**src/rtl/conv_encoder_tx_pkg.sv**
```systemverilog
// Shared constants and types for the rate-1/2, K=9 convolutional encoder.
// The decoder trellis uses the same values, so the two cannot drift apart.
package conv_encoder_tx_pkg;
  localparam int K        = 9;
  localparam int WD_STATE = K - 1;
  localparam int WD_LEN   = 12;
  localparam int WD_TCNT  = $clog2(K);

  localparam logic [K-1:0]       POLY0     = 9'o753;
  localparam logic [K-1:0]       POLY1     = 9'o561;
  localparam logic [WD_TCNT-1:0] TAIL_LAST = WD_TCNT'(K - 2);

  typedef enum logic [1:0] {
    IDLE = 2'd0,
    DATA = 2'd1,
    TAIL = 2'd2
  } state_t;
endpackage

```
**src/rtl/conv_encoder_tx_parity.sv**
```systemverilog
// Combinational parity of {u,s} against the two generator polynomials.
// Bit K-1 of i_word is the current bit u; lower bits are the shift register.
module conv_parity #(
  parameter int           K     = 9,
  parameter logic [K-1:0] POLY0 = 9'o753,
  parameter logic [K-1:0] POLY1 = 9'o561
) (
  input  logic [K-1:0] i_word,
  output logic [1:0]   o_sym
);
  assign o_sym = {^(i_word & POLY1), ^(i_word & POLY0)};
endmodule

```
**src/rtl/conv_encoder_tx.sv**
```systemverilog
// Bit-serial rate-1/2 convolutional encoder with zero-tail termination,
// valid/ready on both sides and a single-entry output register.
module conv_encoder_tx
  import conv_encoder_tx_pkg::*;
(
  input  logic              i_clk,
  input  logic              i_rst,
  input  logic              i_start,
  input  logic [WD_LEN-1:0] i_frame_len,
  input  logic              i_in_valid,
  input  logic              i_in_bit,
  output logic              o_in_ready,
  output logic              o_out_valid,
  output logic [1:0]        o_out_symbol,
  input  logic              i_out_ready,
  output logic              o_out_last,
  output logic              o_busy
);
  state_t              r_state, w_state_nxt;
  logic [WD_STATE-1:0] r_shift;
  logic [WD_LEN-1:0]   r_bit_cnt;
  logic [WD_TCNT-1:0]  r_tail_cnt;
  logic                r_out_valid, r_out_last;
  logic [1:0]          r_out_sym;

  logic       w_advance, w_start_ok, w_load, w_u;
  logic [1:0] w_sym;

  assign w_advance  = !r_out_valid || i_out_ready;
  // Start is only honoured once the previous frame's last symbol has drained.
  assign w_start_ok = i_start && (r_state == IDLE) && !r_out_valid;

  conv_parity #(.K(K), .POLY0(POLY0), .POLY1(POLY1)) u_parity (
    .i_word ({w_u, r_shift}),
    .o_sym  (w_sym)
  );

  always_ff @(posedge i_clk) begin
    if (i_rst) r_state <= IDLE;
    else       r_state <= w_state_nxt;
  end

  always_comb begin
    w_state_nxt = r_state;
    w_load      = 1'b0;
    w_u         = 1'b0;
    o_in_ready  = 1'b0;
    case (r_state)
      IDLE: if (w_start_ok) w_state_nxt = (i_frame_len == '0) ? TAIL : DATA;
      DATA: begin
        o_in_ready = w_advance;
        w_u        = i_in_bit;
        w_load     = w_advance && i_in_valid;
        if (w_load && r_bit_cnt == WD_LEN'(1)) w_state_nxt = TAIL;
      end
      TAIL: begin
        w_load = w_advance;
        if (w_load && r_tail_cnt == TAIL_LAST) w_state_nxt = IDLE;
      end
      default: w_state_nxt = IDLE;
    endcase
  end

  // r_bit_cnt counts remaining information bits; r_tail_cnt counts tail symbols.
  always_ff @(posedge i_clk) begin
    if (i_rst) begin
      r_shift     <= '0;
      r_bit_cnt   <= '0;
      r_tail_cnt  <= '0;
      r_out_valid <= 1'b0;
      r_out_last  <= 1'b0;
      r_out_sym   <= '0;
    end else begin
      if (w_start_ok) r_bit_cnt <= i_frame_len;
      if (w_load) begin
        r_shift     <= {w_u, r_shift[WD_STATE-1:1]};
        r_out_sym   <= w_sym;
        r_out_valid <= 1'b1;
        r_out_last  <= (r_state == TAIL) && (r_tail_cnt == TAIL_LAST);
        if (r_state == DATA) r_bit_cnt <= r_bit_cnt - 1'b1;
        if (r_state == TAIL)
          r_tail_cnt <= (r_tail_cnt == TAIL_LAST) ? '0 : r_tail_cnt + 1'b1;
      end else if (i_out_ready) begin
        r_out_valid <= 1'b0;
        r_out_last  <= 1'b0;
      end
    end
  end

  assign o_out_valid  = r_out_valid;
  assign o_out_symbol = r_out_sym;
  assign o_out_last   = r_out_last;
  assign o_busy       = (r_state != IDLE) || r_out_valid;
endmodule
```
**config.mk**
```make
export PLATFORM = asap7
export DESIGN_NAME = conv_encoder_tx
export DESIGN_NICKNAME = d
export VERILOG_FILES = /design/src/rtl/conv_encoder_tx_pkg.sv /design/src/rtl/conv_encoder_tx_parity.sv /design/src/rtl/conv_encoder_tx.sv
export SDC_FILE = /design/constraint.sdc
export NUM_CORES = 1
export LEC_CHECK = 0
export BUFFER_PORTS_ARGS = -buffer_cell BUFx2_ASAP7_75t_R
export CORE_AREA = 1 1 7.9 8.1
export CORNER = TC
export DETAILED_ROUTE_END_ITERATION = 8
export DIE_AREA = 0 0 8.9 9.1
export PLACE_DENSITY = 0.76
export SETUP_SLACK_MARGIN = 30.0
export SYNTH_ARGS = -nofsm -noshare
export SYNTH_HDL_FRONTEND = slang
export SYNTH_SLANG_ARGS = --single-unit
```
**constraint.sdc**
```tcl
# times in ps, capacitances in fF
create_clock -name i_clk -period 233 [get_ports i_clk]
set_input_delay 0 -clock i_clk [delete_from_list [all_inputs] [get_ports i_clk]]
set_output_delay 0 -clock i_clk [all_outputs]
set_load 1 [all_outputs]
```
# Word-level counts from Yosys, hierarchy flattened

Index checks and enable logic that the tools add are counted.

Add/sub/neg operators: 2
Reductions and logical operators: 17
Mux-type cells: 15
Eq/ne operators: 7

Operator list:

| operator                                            | number |
|---|---|
| 2-to-1 mux 12 bit                                   | 3 |
| XOR reduction 9 bit                                 | 2 |
| == test 12 x 1 -> 1 bit (second input constant)     | 1 |
| logical NOT 12 bit                                  | 1 |
| subtractor 12 x 1 -> 12 bit (second input constant) | 1 |
| 2-to-1 mux 2 bit                                    | 4 |
| logical AND 1 bit                                   | 6 |
| != test 2 bit (second input constant)               | 3 |
| one-hot mux 2 bit (3 select lines)                  | 1 |
| 2-to-1 mux 1 bit                                    | 5 |
| adder 4 x 1 -> 4 bit (second input constant)        | 1 |
| == test 4 x 3 -> 1 bit (second input constant)      | 1 |
| 2-to-1 mux 4 bit                                    | 1 |
| nonzero test 2 bit                                  | 2 |
| AND reduction 3 bit                                 | 1 |
| == test 2 x 1 -> 1 bit (second input constant)      | 1 |
| == test 2 bit (second input constant)               | 1 |
| logical NOT 2 bit                                   | 1 |
| logical OR 1 bit                                    | 2 |
| one-hot mux 1 bit (2 select lines)                  | 1 |
| AND reduction 2 bit                                 | 1 |
| logical NOT 1 bit                                   | 1 |

Input bits: 18
Register bits: 30
Logic and storage cells: 48

# Logic depth before layout (Yosys ltp)

Gate-level depths: netlist of run 1.

Depth in word-level cells: 6
Depth in mapped cells: 7
Mapped depth without buffers: 5

# Cells and area by module

Synthesis of run 1 repeated with hierarchy kept, for this count alone.

Cell total of the unflattened synthesis: 185
Area total of the unflattened synthesis: 24.028 um^2

Modules (own cells, without submodules):

| module          | area each (um^2) | seq. area each (um^2) | times used | cells an instance |
|---|---|---|---|---|
| conv_encoder_tx | 22.818           | 8.748                 | 1          | 178 |
| conv_parity     | 1.210            | 0.000                 | 1          | 7 |

# Least setup slack after synthesis of run 1

OpenSTA, ideal clock, no wires.

Path type: register to register
Start point: register r_state[0]
End point: register r_shift[4]
Path buffers: 2
Arrival: 240.4 ps
Data required time: 212.9 ps
Setup time: 20.1 ps
Setup slack: -27.5 ps
Cell stages (with the launch flop): 7
Cells stage by stage: DFFHQNx1 -> XOR2x2 -> OA211x2 -> BUFx2 -> BUFx2 -> NAND2x1 -> OA211x2

Longest elaborated chain between the ends: 2
Elaborated cells on any way between the ends: 3
Classes of those cells: eq/ne: 2; mux: 1

RTL lines:

| element                                                        | line                  | text |
|---|---|---|
| from (decl)                                                    | conv_encoder_tx.sv:19 | `state_t r_state, w_state_nxt;` |
| from (signal assigned)                                         | conv_encoder_tx.sv:40 | `else r_state <= w_state_nxt;` |
| == test 2 bit / == test 2 x 1 -> 1 bit (equally long branches) | conv_encoder_tx.sv:48 | `case (r_state)` |
| one-hot mux 1 bit (2 select lines) *                           | conv_encoder_tx.sv:48 |  |
| to (signal assigned)                                           | conv_encoder_tx.sv:76 | `r_shift <= {w_u, r_shift[WD_STATE-1:1]};` |
| to (decl)                                                      | conv_encoder_tx.sv:20 | `logic [WD_STATE-1:0] r_shift;` |

Every way passes the cells marked *; elsewhere a longest branch is shown, timed or not.
A chain may end at the register's enable or synchronous reset.

# Worst setup path in the final report of run 1

Start point: register r_out_valid, in the netlist o_out_valid
End point: register r_bit_cnt[5]

Longest elaborated chain between the ends: 5
Elaborated cells on any way between the ends: 8
Classes of those cells: mux: 4; reduce/logical: 4

RTL lines:

| element                                                                        | line                                         | text |
|---|---|---|
| from (decl)                                                                    | conv_encoder_tx.sv:23                        | `logic r_out_valid, r_out_last;` |
| from (signal assigned)                                                         | conv_encoder_tx.sv:70                        | `r_out_valid <= 1'b0;` |
| from (signal assigned)                                                         | conv_encoder_tx.sv:78                        | `r_out_valid <= 1'b1;` |
| from (signal assigned)                                                         | conv_encoder_tx.sv:84                        | `r_out_valid <= 1'b0;` |
| logical NOT 1 bit *                                                            | conv_encoder_tx.sv:29, conv_encoder_tx.sv:31 |  |
| logical OR 1 bit / logical AND 1 bit (equally long branches)                   | conv_encoder_tx.sv:29, conv_encoder_tx.sv:31 |  |
| logical AND 1 bit / 2-to-1 mux 12 bit (equally long branches)                  | conv_encoder_tx.sv:53, conv_encoder_tx.sv:74 |  |
| one-hot mux 1 bit (2 select lines) / 2-to-1 mux 12 bit (equally long branches) | conv_encoder_tx.sv:48, conv_encoder_tx.sv:80 |  |
| 2-to-1 mux 12 bit *                                                            | conv_encoder_tx.sv:75                        | `if (w_load) begin` |
| to (signal assigned)                                                           | conv_encoder_tx.sv:74                        | `if (w_start_ok) r_bit_cnt <= i_frame_len;` |
| to (signal assigned)                                                           | conv_encoder_tx.sv:80                        | `if (r_state == DATA) r_bit_cnt <= r_bit_cnt - 1'b1;` |
| to (decl)                                                                      | conv_encoder_tx.sv:21                        | `logic [WD_LEN-1:0] r_bit_cnt;` |

Marked as above.

==> results.ini, run 1 <==
[outcome]
status=finished with violations
violations=negative setup slack

[drt]
antenna_left=0
routed-wl-m3_um=267
top_layer=M5
drt_iter0_markers=41
drc=0
wl_per_cell_um=1.563
dr_wl_m4_um=40
routed_wl_um=508
wl_m2_um=184
dr_total_vias=2049
first_pass_iters=4
vias_per_cell=6.305

[critical_path]
worstSetupPathType=flip-flop to flip-flop
reg2reg_to=r_bit_cnt[5]
crit_fanout=9
r2r_setup_slack_ps=-3
cp_cell_sequence=NOR2x1 > OR4x1 > BUFx6f > NAND2x2 > AND3x1 > OA211x2
cp_slowest_cell=DFFHQNx1
endpoint_kind=flip-flop
cp_slowest_stage_delay_ps=68
crit_required_ps=272
reg2reg_depth=6
cp-start-kind=flip-flop
rr_startpoint=o_out_valid
critPathArrivalTime_ps=275

[clocking]
cts.reportedPaths.clkPinSlew_ps=27
cts_tree=done
cts_inserted_buffers=5
root_buffer=BUFx2
insertion_delay_ps=50
clkSinkCount=30
cts_max_level=2
cts_buffer_depth=2

[power_and_ir_drop]
fin_total_pwr_mw=1.068
pwr-share-comb=0.651
seqPwrFrac=0.274
clockPowerShare=0.074
ir_worst_vdd_v=0.005943
p_int_uw=686.5
swShare=0.3575
net-switching-power_uw=381.9
p_per_area_mw_per_mm2=31210
p_leak_nw=34.04

[floorplanning]
io_pins=24
rows=26
dieArea_um2=80.99
fp.dieH_um=9.100
start_util=0.4967
core_area_um2=48.14
die_w_um=8.900

[final_layout]
final_cells=325
diodes=0
seq_area_um2=8.748
area_growth_pct=43.17
multi_input_area_um2=14.59
final_layout_size_suffix_gt1_frac=0.5641
fin_nets=291
post-route-util=0.7111
n_fill_cell=212
fin_area_um2=34.23

[timing]
period_needed_ps=235.6
setup_slack_ps=-2.569
finalClockSkew_ps=3.829
grt_setup_unrepaired=true
slew_headroom=0.8526
final.period_utilization=1.011
clock.fmax_ghz=4.245
tightest_slew_ps=47.16
hold_violations=0
finalSetupViolCount=5
slew_viol_final=0

[placement]
dp_slack_ps=-10.88
dp.cells=284
placed_cell_area_um2=29.87
io_buffers=23
dp_hpwl_um=347.8
place_congestion=0.5191

[global_route]
grt_max_degree=20
grt_pass1_vias=1919
grt_util_all_layers=0.08438
overflow=0
grt_pass1_wl_um=846

[synth]
yosysUniqueCellTypes=27
ys.flop_type=DFFHQNx1
async_flop_share=0
synth-seq-cells=30
synth_top_area_share=0.3659
synthCells=187
synth_nets=205
yosys.cell_count.top_type=DFFHQNx1
yosysSeqAreaShare=0.3659
synthTopCellsByCount=DFFHQNx1 (30), INVx1 (19), AND3x1 (13), AO21x1 (13), OA211x2 (13)
syn_area_um2=23.91
yosys_warnings=1
synth_area_per_cell_um2=0.1279
synth.largest_area_cell=DFFHQNx1
yosys-top-cells-area=DFFHQNx1 (37%), OA211x2 (6.3%), AOI21x1 (5.9%)

[hold_path]
min-delay-path-class=input pin to flip-flop
whs_endpoint=r_bit_cnt[1]
holdCritStartpoint=i_rst
holdPathStages=4

[run]
max_cap_violations=0

==> registers in the layout, indices dropped and copies added, names as in the netlist <==
register / count
r_tail_cnt: 4
r_shift: 8
o_out_symbol: 2
r_bit_cnt: 12
r_state: 2
o_out_last: 1
o_out_valid: 1
==> kinds of logic after synthesis <==
kind of cell,synth area share
and+or+nand+nor,0.2409
xor gates and xnor gates,0.06037
DFF,0.3659
buffers and inverters,0.07012
AOI/OAI and AO/OA,0.2628
==> critical path, delay by kind of cell, from the launching register on <==
| family | cells | cell delay, ps |
|---|---|---|
| AO/OA/AOI/OAI | 1 | 25 |
| AND/OR/NAND/NOR | 4 | 105 |
| buffers and inverters | 1 | 24 |
| flip-flops | 1 | 68 |
==> stage by stage <==
stage | hold WS, ps | TNS, ps
floorplan | 7.364 | -58.74
finish | 2.681 | -5.189
detailed placement | 28.15 | -76.25
global route | 1.134 | -54.36
CTS | 0.5948 | -2.205
global placement | 27.29 | -44.08
==> repair_timing <==
| item | 4_1_cts | 5_1_grt |
|---|---|---|
| pin swaps | 24 | 20 |
| gates resized for setup | 13 | 5 |
| hold buffers | 21 | 1 |
| setup buffers | 9 | 2 |
| cloned | 1 | 0 |
| endpoints found under the hold margin | 13 | 1 |
| endpoints found under the setup margin | 28 | 31 |
==> power by group through the flow <==
| stage | clock (mW) | sequential, mW | combinational, mW |
|---|---|---|---|
| 2_1_floorplan | 0 | 0.304 | 0.439 |
| 3_3_place_gp | 0 | 0.299 | 0.584 |
| 3_5_place_dp | 0 | 0.300 | 0.587 |
| 4_1_cts | 0.0805 | 0.292 | 0.676 |
| 5_1_grt | 0.0850 | 0.296 | 0.722 |
| 6_report | 0.0794 | 0.293 | 0.696 |
==> worst max-delay path by stage <==
stage / start / end / slack (ps) / cells past startpoint
after floorplan: r_bit_cnt[0] / r_bit_cnt[11] / -13 / 6
after global placement: r_state[1] / r_bit_cnt[5] / -8 / 6
after detailed placement: r_state[1] / r_bit_cnt[5] / -11 / 6
after CTS: o_out_valid / r_bit_cnt[5] / -1 / 6
after global routing: o_out_valid / r_bit_cnt[5] / -7 / 6
final: o_out_valid / r_bit_cnt[5] / -3 / 6
==> layout make-up <==
class | count | area share
multi-input combinational | 128 | 0.4263
sequential | 30 | 0.2555
tap | 52 | 0.04429
inverter | 21 | 0.02939
timing repair buffer | 87 | 0.2296
clock buffer | 7 | 0.01491
==> per-layer routing <==
layer	vias to the layer above	GRT usage
M7	-	0
M6	0	0
M5	0	0.03212
M4	16	0.03751
M3	97	0.1784
M2	1096	0.1620
M1	840	-
==> placed cells by master, fill, tap and decap left out <==
cell type / n
AND2x2: 3
AND2x4: 1
AND3x1: 8
AND3x4: 5
AND4x1: 6
AND4x2: 4
AO21x1: 13
AO32x1: 2
AOI21x1: 12
AOI22x1: 4
BUFx2: 50
BUFx3: 29
BUFx6f: 15
DFFHQNx1: 30
INVx1: 18
INVx2: 1
INVx3: 1
INVx4: 1
NAND2x1: 6
NAND2x2: 6
NOR2x1: 5
NOR3x1: 1
OA211x2: 14
OA21x2: 9
OA33x2: 1
OAI21x1: 3
OR2x2: 5
OR3x1: 5
OR4x1: 2
OR5x1: 4
XNOR2x2: 7
XOR2x2: 2
Note: power is estimated with default switching activity, not from simulation.
==> run 2: changes to the inputs <==
--- a/config.mk
+++ b/config.mk
@@ -5,11 +5,12 @@
 export SDC_FILE = /design/constraint.sdc
 export NUM_CORES = 1
 export LEC_CHECK = 0
+export ABC_AREA = 1
 export BUFFER_PORTS_ARGS = -buffer_cell BUFx2_ASAP7_75t_R
-export CORE_AREA = 1 1 7.9 8.1
+export CORE_AREA = 1 1 8.4 8.6
 export CORNER = TC
 export DETAILED_ROUTE_END_ITERATION = 8
-export DIE_AREA = 0 0 8.9 9.1
+export DIE_AREA = 0 0 9.4 9.6
 export PLACE_DENSITY = 0.76
 export SETUP_SLACK_MARGIN = 30.0
 export SYNTH_ARGS = -nofsm -noshare
==> results.ini, run 2 <==
[timing]
grt_setup_unrepaired=true
slew_headroom=0.7758  ; -0.07681
finalSetupViolCount=5  ; unchanged
tightest_slew_ps=71.74  ; +24.58 ps
clock.fmax_ghz=4.264  ; +0.46%
finalClockSkew_ps=5.053  ; +1.224 ps
hold_violations=0  ; unchanged
slew_viol_final=0  ; unchanged
period_needed_ps=234.5  ; -1.069 ps
setup_slack_ps=-1.500  ; +1.069 ps
final.period_utilization=1.006  ; -0.004586

[hold_path]
min-delay-path-class=input pin to flip-flop

[drt]
vias_per_cell=5.837  ; -7.4%
drc=0  ; unchanged
first_pass_iters=4  ; unchanged
dr_total_vias=2224  ; +8.5%
drt_iter0_markers=19  ; -54%
wl_per_cell_um=1.449  ; -7.3%
antenna_left=0  ; unchanged
routed_wl_um=552  ; +8.7%

[global_route]
grt_util_all_layers=0.08300  ; -0.001381
grt_pass1_vias=2226  ; +16%
overflow=0  ; unchanged
grt_max_degree=13  ; -35%
grt_pass1_wl_um=939  ; +11%

[floorplanning]
fp.dieH_um=9.600  ; +5.5%
start_util=0.5242  ; +0.02758
io_pins=24  ; unchanged
rows=27  ; +3.8%
core_area_um2=53.54  ; +11%
dieArea_um2=90.24  ; +11%
die_w_um=9.400  ; +5.6%

[clocking]
clkSinkCount=30  ; unchanged
cts.reportedPaths.clkPinSlew_ps=28  ; about the same
cts_inserted_buffers=5  ; unchanged
cts_max_level=2  ; unchanged
insertion_delay_ps=52  ; +2 ps
root_buffer=BUFx2
cts_buffer_depth=2  ; unchanged
cts_tree=done

[power_and_ir_drop]
fin_total_pwr_mw=1.123  ; +5.1%
ir_worst_vdd_v=0.005843  ; -1.7%
p_int_uw=666.1  ; -3.0%
clockPowerShare=0.080  ; +0.006
swShare=0.4068  ; +0.04931
net-switching-power_uw=456.8  ; +20%
pwr-share-comb=0.654  ; +0.003
p_per_area_mw_per_mm2=29460  ; -5.6%
p_leak_nw=35.46  ; +4.2%
seqPwrFrac=0.266  ; -0.008

[synth]
yosysUniqueCellTypes=27  ; unchanged
synthTopCellsByCount=DFFHQNx1 (30), INVx1 (29), AOI21x1 (28), NAND2x1 (26), NOR2x1 (20)
synth.largest_area_cell=DFFHQNx1
synth_top_area_share=0.3117  ; -0.05417
synth_nets=249  ; +21%
syn_area_um2=28.07  ; +17%
yosys.cell_count.top_type=DFFHQNx1
synth-simple-area-share=0.2712  ; +0.03032
synth_xor_area_frac=0.05143  ; -0.008937
ys.flop_type=DFFHQNx1
synth_comb_area_leader=compound AO/OA/AOI/OAI gates
synth_fa_ha_area_frac=0  ; unchanged
yosys_warnings=1  ; unchanged
yosysSeqAreaShare=0.3117  ; -0.05417
async_flop_share=0  ; unchanged
synth-compound-area-share=0.2836  ; +0.02083
synth_area_per_cell_um2=0.1215  ; -5.0%
yosys-top-cells-area=DFFHQNx1 (31%), AOI21x1 (12%), NAND2x1 (8.1%)
synth-seq-cells=30  ; unchanged
synthCells=231  ; +24%

[final_layout]
largest_register_ff_count=12  ; unchanged
mostFrequentLayoutCells=BUFx2 (53), BUFx3 (40), AOI21x1 (28), DFFHQNx1 (28)
final_layout_size_suffix_gt1_frac=0.4557  ; -0.1084
post-route-util=0.7119  ; +0.0007900
fin_area_um2=38.11  ; +11%
reg.largest.list=r_bit_cnt (12), r_shift (8), r_tail_cnt (4)
final_common_cell=BUFx2
area_growth_pct=35.79
final_cells=381  ; +17%
fin_nets=344  ; +18%
diodes=0  ; unchanged
largest-register=r_bit_cnt

[placement]
placed_cell_area_um2=34.28  ; +15%
dp_hpwl_um=408.4  ; +17%
dp.cells=338  ; +19%
io_buffers=23  ; unchanged
place_congestion=0.5079  ; -2.2%
dp_slack_ps=-4.542  ; +6.343 ps

[outcome]
status=finished with violations
violations=negative setup slack

[run]
max_cap_violations=0  ; unchanged

[critical_path]
worstSetupPathType=flip-flop to flip-flop
crit_fanout=6  ; -3
crit_required_ps=270  ; -2 ps
cp_slowest_cell=DFFHQNx2
cp-start-kind=flip-flop
cp_cell_sequence=INVx4 > NAND2x2 > NOR2x2 > NAND2x2 > BUFx6f > BUFx6f > OAI21x1 > OAI21x1 > AOI21x1
endpoint_kind=flip-flop
cp_slowest_stage_delay_ps=76  ; +8 ps
critPathArrivalTime_ps=272  ; -3 ps

[run 2: worst paths after layout]
kind,start,to,slack (ps),cells past startpoint
hold reg to reg,r_shift[2],r_shift[2],51,1
hold / removal,i_frame_len[1],r_bit_cnt[1],4,5
setup / recovery,r_state[0],r_bit_cnt[11],-2,9
setup reg to reg,r_state[0],r_bit_cnt[11],-2,9
[run 2: power by group through the flow]
stage / Sequential (mW) / Combinational [mW] / Clock [mW]
global placement: 0.306 / 0.667 / 0
floorplan: 0.312 / 0.500 / 0
global route: 0.303 / 0.765 / 0.0948
detailed placement: 0.307 / 0.673 / 0
finish: 0.299 / 0.734 / 0.0895
CTS: 0.299 / 0.715 / 0.0903
[run 2: stage by stage]
step           setup TNS, ps  hold slack (ps)
3_3_place_gp          -7.922            27.45
6_report              -3.716            3.887
3_5_place_dp          -28.86            27.56
4_1_cts               -4.357           0.8767
2_1_floorplan         -401.8            6.712
5_1_grt               -98.07            1.313
[run 2: kinds of logic after synthesis]
kind of cell           after synthesis
buffers and inverters               40
XOR/XNOR                             9
flip-flops                          30
AO/OA/AOI/OAI                       72
AND/OR/NAND/NOR                     80
[run 2: worst max-delay path: cells and delay by family, from the launching register on]
family	cells	cell delay [ps]
AO/OA/AOI/OAI	3	40
buffers and inverters	3	60
flip-flops	1	76
AND/OR/NAND/NOR	3	43
[run 2: area by class of cell]
class                           count  area, µm²
Clock buffer                        8     0.6269
Fill cell                         275      15.43
Inverter                           32      1.648
Multi-Input combinational cell    161      17.20
Sequential cell                    30      8.777
Tap cell                           54      1.575
Timing Repair Buffer               95      8.165
Timing Repair inverter              1     0.1166
[run 2: timing repair]
item	CTS	global route
pin swaps	18	4
hold endpoints to repair	15	0
gates cloned	1	0
gates resized for setup	17	2
setup endpoints to repair	32	32
setup buffers	5	4
hold buffers	25	0
[run 2: routing by layer]
| layer | vias up | wire (µm) | track usage |
|---|---|---|---|
| M4 | 20 | 37 | 0.02646 |
| M3 | 78 | 278 | 0.1778 |
| M7 | - | 0 | 0 |
| M1 | 941 | - | - |
| M5 | 0 | 18 | 0.03019 |
| M6 | 0 | 0 | 0 |
| M2 | 1185 | 217 | 0.1674 |
==> run 3: changes to the inputs <==
==> constraint.sdc (replaced) <==
# times in ps, capacitances in fF
create_clock -name i_clk -period 210 [get_ports i_clk]
set_input_delay 0 -clock i_clk [delete_from_list [all_inputs] [get_ports i_clk]]
set_output_delay 0 -clock i_clk [all_outputs]
set_load 1 [all_outputs]
==> results.ini, run 3 (synthesized netlist as in run 2, its figures left out) <==
[outcome]
status=finished with violations
violations=negative setup slack

[critical_path]
endpoint_kind=flip-flop
worstSetupPathType=flip-flop to flip-flop
cp_slowest_cell=DFFHQNx2
cp-start-kind=flip-flop
cp_cell_sequence=INVx4 > NAND2x2 > NOR2x2 > NAND2x2 > BUFx6f > BUFx6f > OAI21x1 > OAI21x1 > AOI21x1
crit_required_ps=248  ; -22 ps
crit_fanout=5  ; -1
path_buf_inv=3  ; unchanged
cp_slowest_stage_delay_ps=82  ; +6 ps
critPathArrivalTime_ps=282  ; +10 ps
cp_top_family=flip-flops

[floorplanning]
core_area_um2=53.54  ; unchanged
start_util=0.5242  ; unchanged
dieArea_um2=90.24  ; unchanged
die_w_um=9.400  ; unchanged
fp.dieH_um=9.600  ; unchanged
io_pins=24  ; unchanged
rows=27  ; unchanged

[drt]
wl_per_cell_um=1.519  ; +4.9%
drc=0  ; unchanged
first_pass_iters=3  ; -1
antenna_left=0  ; unchanged
routed_wl_um=594  ; +7.6%
dr_total_vias=2321  ; +4.4%
drt_iter0_markers=13  ; -6
vias_per_cell=5.936  ; +1.7%

[timing]
slew_headroom=0.7876  ; +0.01174
tightest_slew_ps=67.98  ; -3.758 ps
finalClockSkew_ps=4.972  ; -0.08059 ps
slew_viol_final=0  ; unchanged
hold_violations=0  ; unchanged
finalSetupViolCount=31  ; +26
period_needed_ps=244.0  ; +9.522 ps
clock.fmax_ghz=4.098  ; -3.9%
grt_setup_unrepaired=true
setup_slack_ps=-34.02  ; -32.52 ps
final.period_utilization=1.162  ; +0.1556

[power_and_ir_drop]
ir_worst_vdd_v=0.008564  ; +47%
clockPowerShare=0.119  ; +0.039
fin_total_pwr_mw=1.367  ; +22%
pwr-share-comb=0.641  ; -0.013
net-switching-power_uw=527.6  ; +16%
seqPwrFrac=0.240  ; -0.026
p_leak_nw=38.65  ; +9.0%
p_per_area_mw_per_mm2=34290  ; +16%
swShare=0.3858  ; -0.02092
p_int_uw=839.7  ; +26%

[final_layout]
largest_register_ff_count=12  ; unchanged
n_fill_cell=249  ; -9.5%
fin_area_um2=39.88  ; +4.6%
reg.largest.list=r_bit_cnt (12), r_shift (8), r_tail_cnt (4)
post-route-util=0.7448  ; +0.03295
area_growth_pct=42.08
final_layout_size_suffix_gt1_frac=0.4718  ; +0.01615
final_common_cell=BUFx2
largest-register=r_bit_cnt
fin_nets=354  ; +2.9%
diodes=0  ; unchanged
mostFrequentLayoutCells=BUFx2 (51), BUFx3 (44), AOI21x1 (28), DFFHQNx1 (28), INVx1 (25)

[clocking]
cts_inserted_buffers=5  ; unchanged
cts.reportedPaths.clkPinSlew_ps=32  ; +4 ps
cts_max_level=2  ; unchanged
cts_buffer_depth=2  ; unchanged
insertion_delay_ps=52  ; about the same
cts_tree=done
clkSinkCount=30  ; unchanged
root_buffer=BUFx2

[global_route]
grt_util_all_layers=0.08547  ; +0.002467
grt_max_degree=13  ; unchanged
grt_pass1_wl_um=983  ; +4.7%
overflow=0  ; unchanged
grt_pass1_vias=2281  ; +2.5%

[placement]
dp_hpwl_um=417.2  ; +2.2%
dp_slack_ps=-26.99  ; -22.44 ps
placed_cell_area_um2=35.04  ; +2.2%
place_congestion=0.5148  ; +1.4%
io_buffers=23  ; unchanged

[run]
max_cap_violations=0  ; unchanged

[hold_path]
min-delay-path-class=input pin to flip-flop

==> run 3: cell count changes in the layout (fill, tap and decap cells not counted), sizes merged <==
| cell | delta |
|---|---|
| BUF | +10 |
==> run 3: what timing repair did <==
action | CTS | global route
setup buffers | 8 | 2
gates cloned | 0 | 1
hold endpoints to repair | 18 | 0
pin swaps | 23 | 6
hold buffers | 26 | 0
setup endpoints to repair | 33 | 33
resized for setup | 22 | 3
==> run 3: stage by stage <==
step | setup TNS (ps) | std cells | hold slack [ps]
3_3_place_gp | -469.9 | 346 | 27.37
3_5_place_dp | -546.8 | 346 | 28.00
5_1_grt | -1051 | 391 | 0.8885
2_1_floorplan | -928.9 | 231 | 6.712
4_1_cts | -631.6 | 388 | 0.5633
6_report | -755.5 | 391 | 1.598
==> run 3: worst paths after layout <==
check	start	endpoint	slack [ps]	cells past startpoint
max	r_state[0]	r_bit_cnt[11]	-34	9
min	i_frame_len[7]	r_bit_cnt[7]	2	5
max reg2reg	r_state[0]	r_bit_cnt[11]	-34	9
min reg2reg	r_shift[2]	r_shift[2]	51	1
==> run 3: area by class of cell <==
type | count | area (µm²) | area share
Sequential cell | 30 | 8.777 | 0.2201
Inverter | 32 | 1.662 | 0.04168
Multi-Input combinational cell | 161 | 17.32 | 0.4344
Clock buffer | 8 | 1.123 | 0.02815
Tap cell | 54 | 1.575 | 0.03949
Timing Repair Buffer | 105 | 9.331 | 0.2340
Timing Repair inverter | 1 | 0.08748 | 0.002194
==> run 3: worst register-to-register path, delay by kind of cell, from the launching register on <==
family                 cells  stage delay (ps)
DFF                        1               82
AOI/OAI and AO/OA          3               40
buffers and inverters      3               63
and+or+nand+nor            3               45
==> run 3: layer usage <==
metal	GRT usage	part of all wire	up-vias	wire length [µm]
M5	0.03457	0.047	0	28
M4	0.02190	0.077	24	46
M7	0	0	-	0
M6	0	0	0	0
M1	-	-	961	-
M2	0.1776	0.38	1223	224
M3	0.1800	0.49	113	294
==> run 3: power groups by stage <==
stage / clock, mW / sequential, mW / combinational, mW
after floorplan: 0 / 0.347 / 0.555
after global placement: 0 / 0.334 / 0.781
after detailed placement: 0 / 0.336 / 0.789
after CTS: 0.163 / 0.327 / 0.860
after global routing: 0.169 / 0.332 / 0.914
final: 0.162 / 0.328 / 0.877
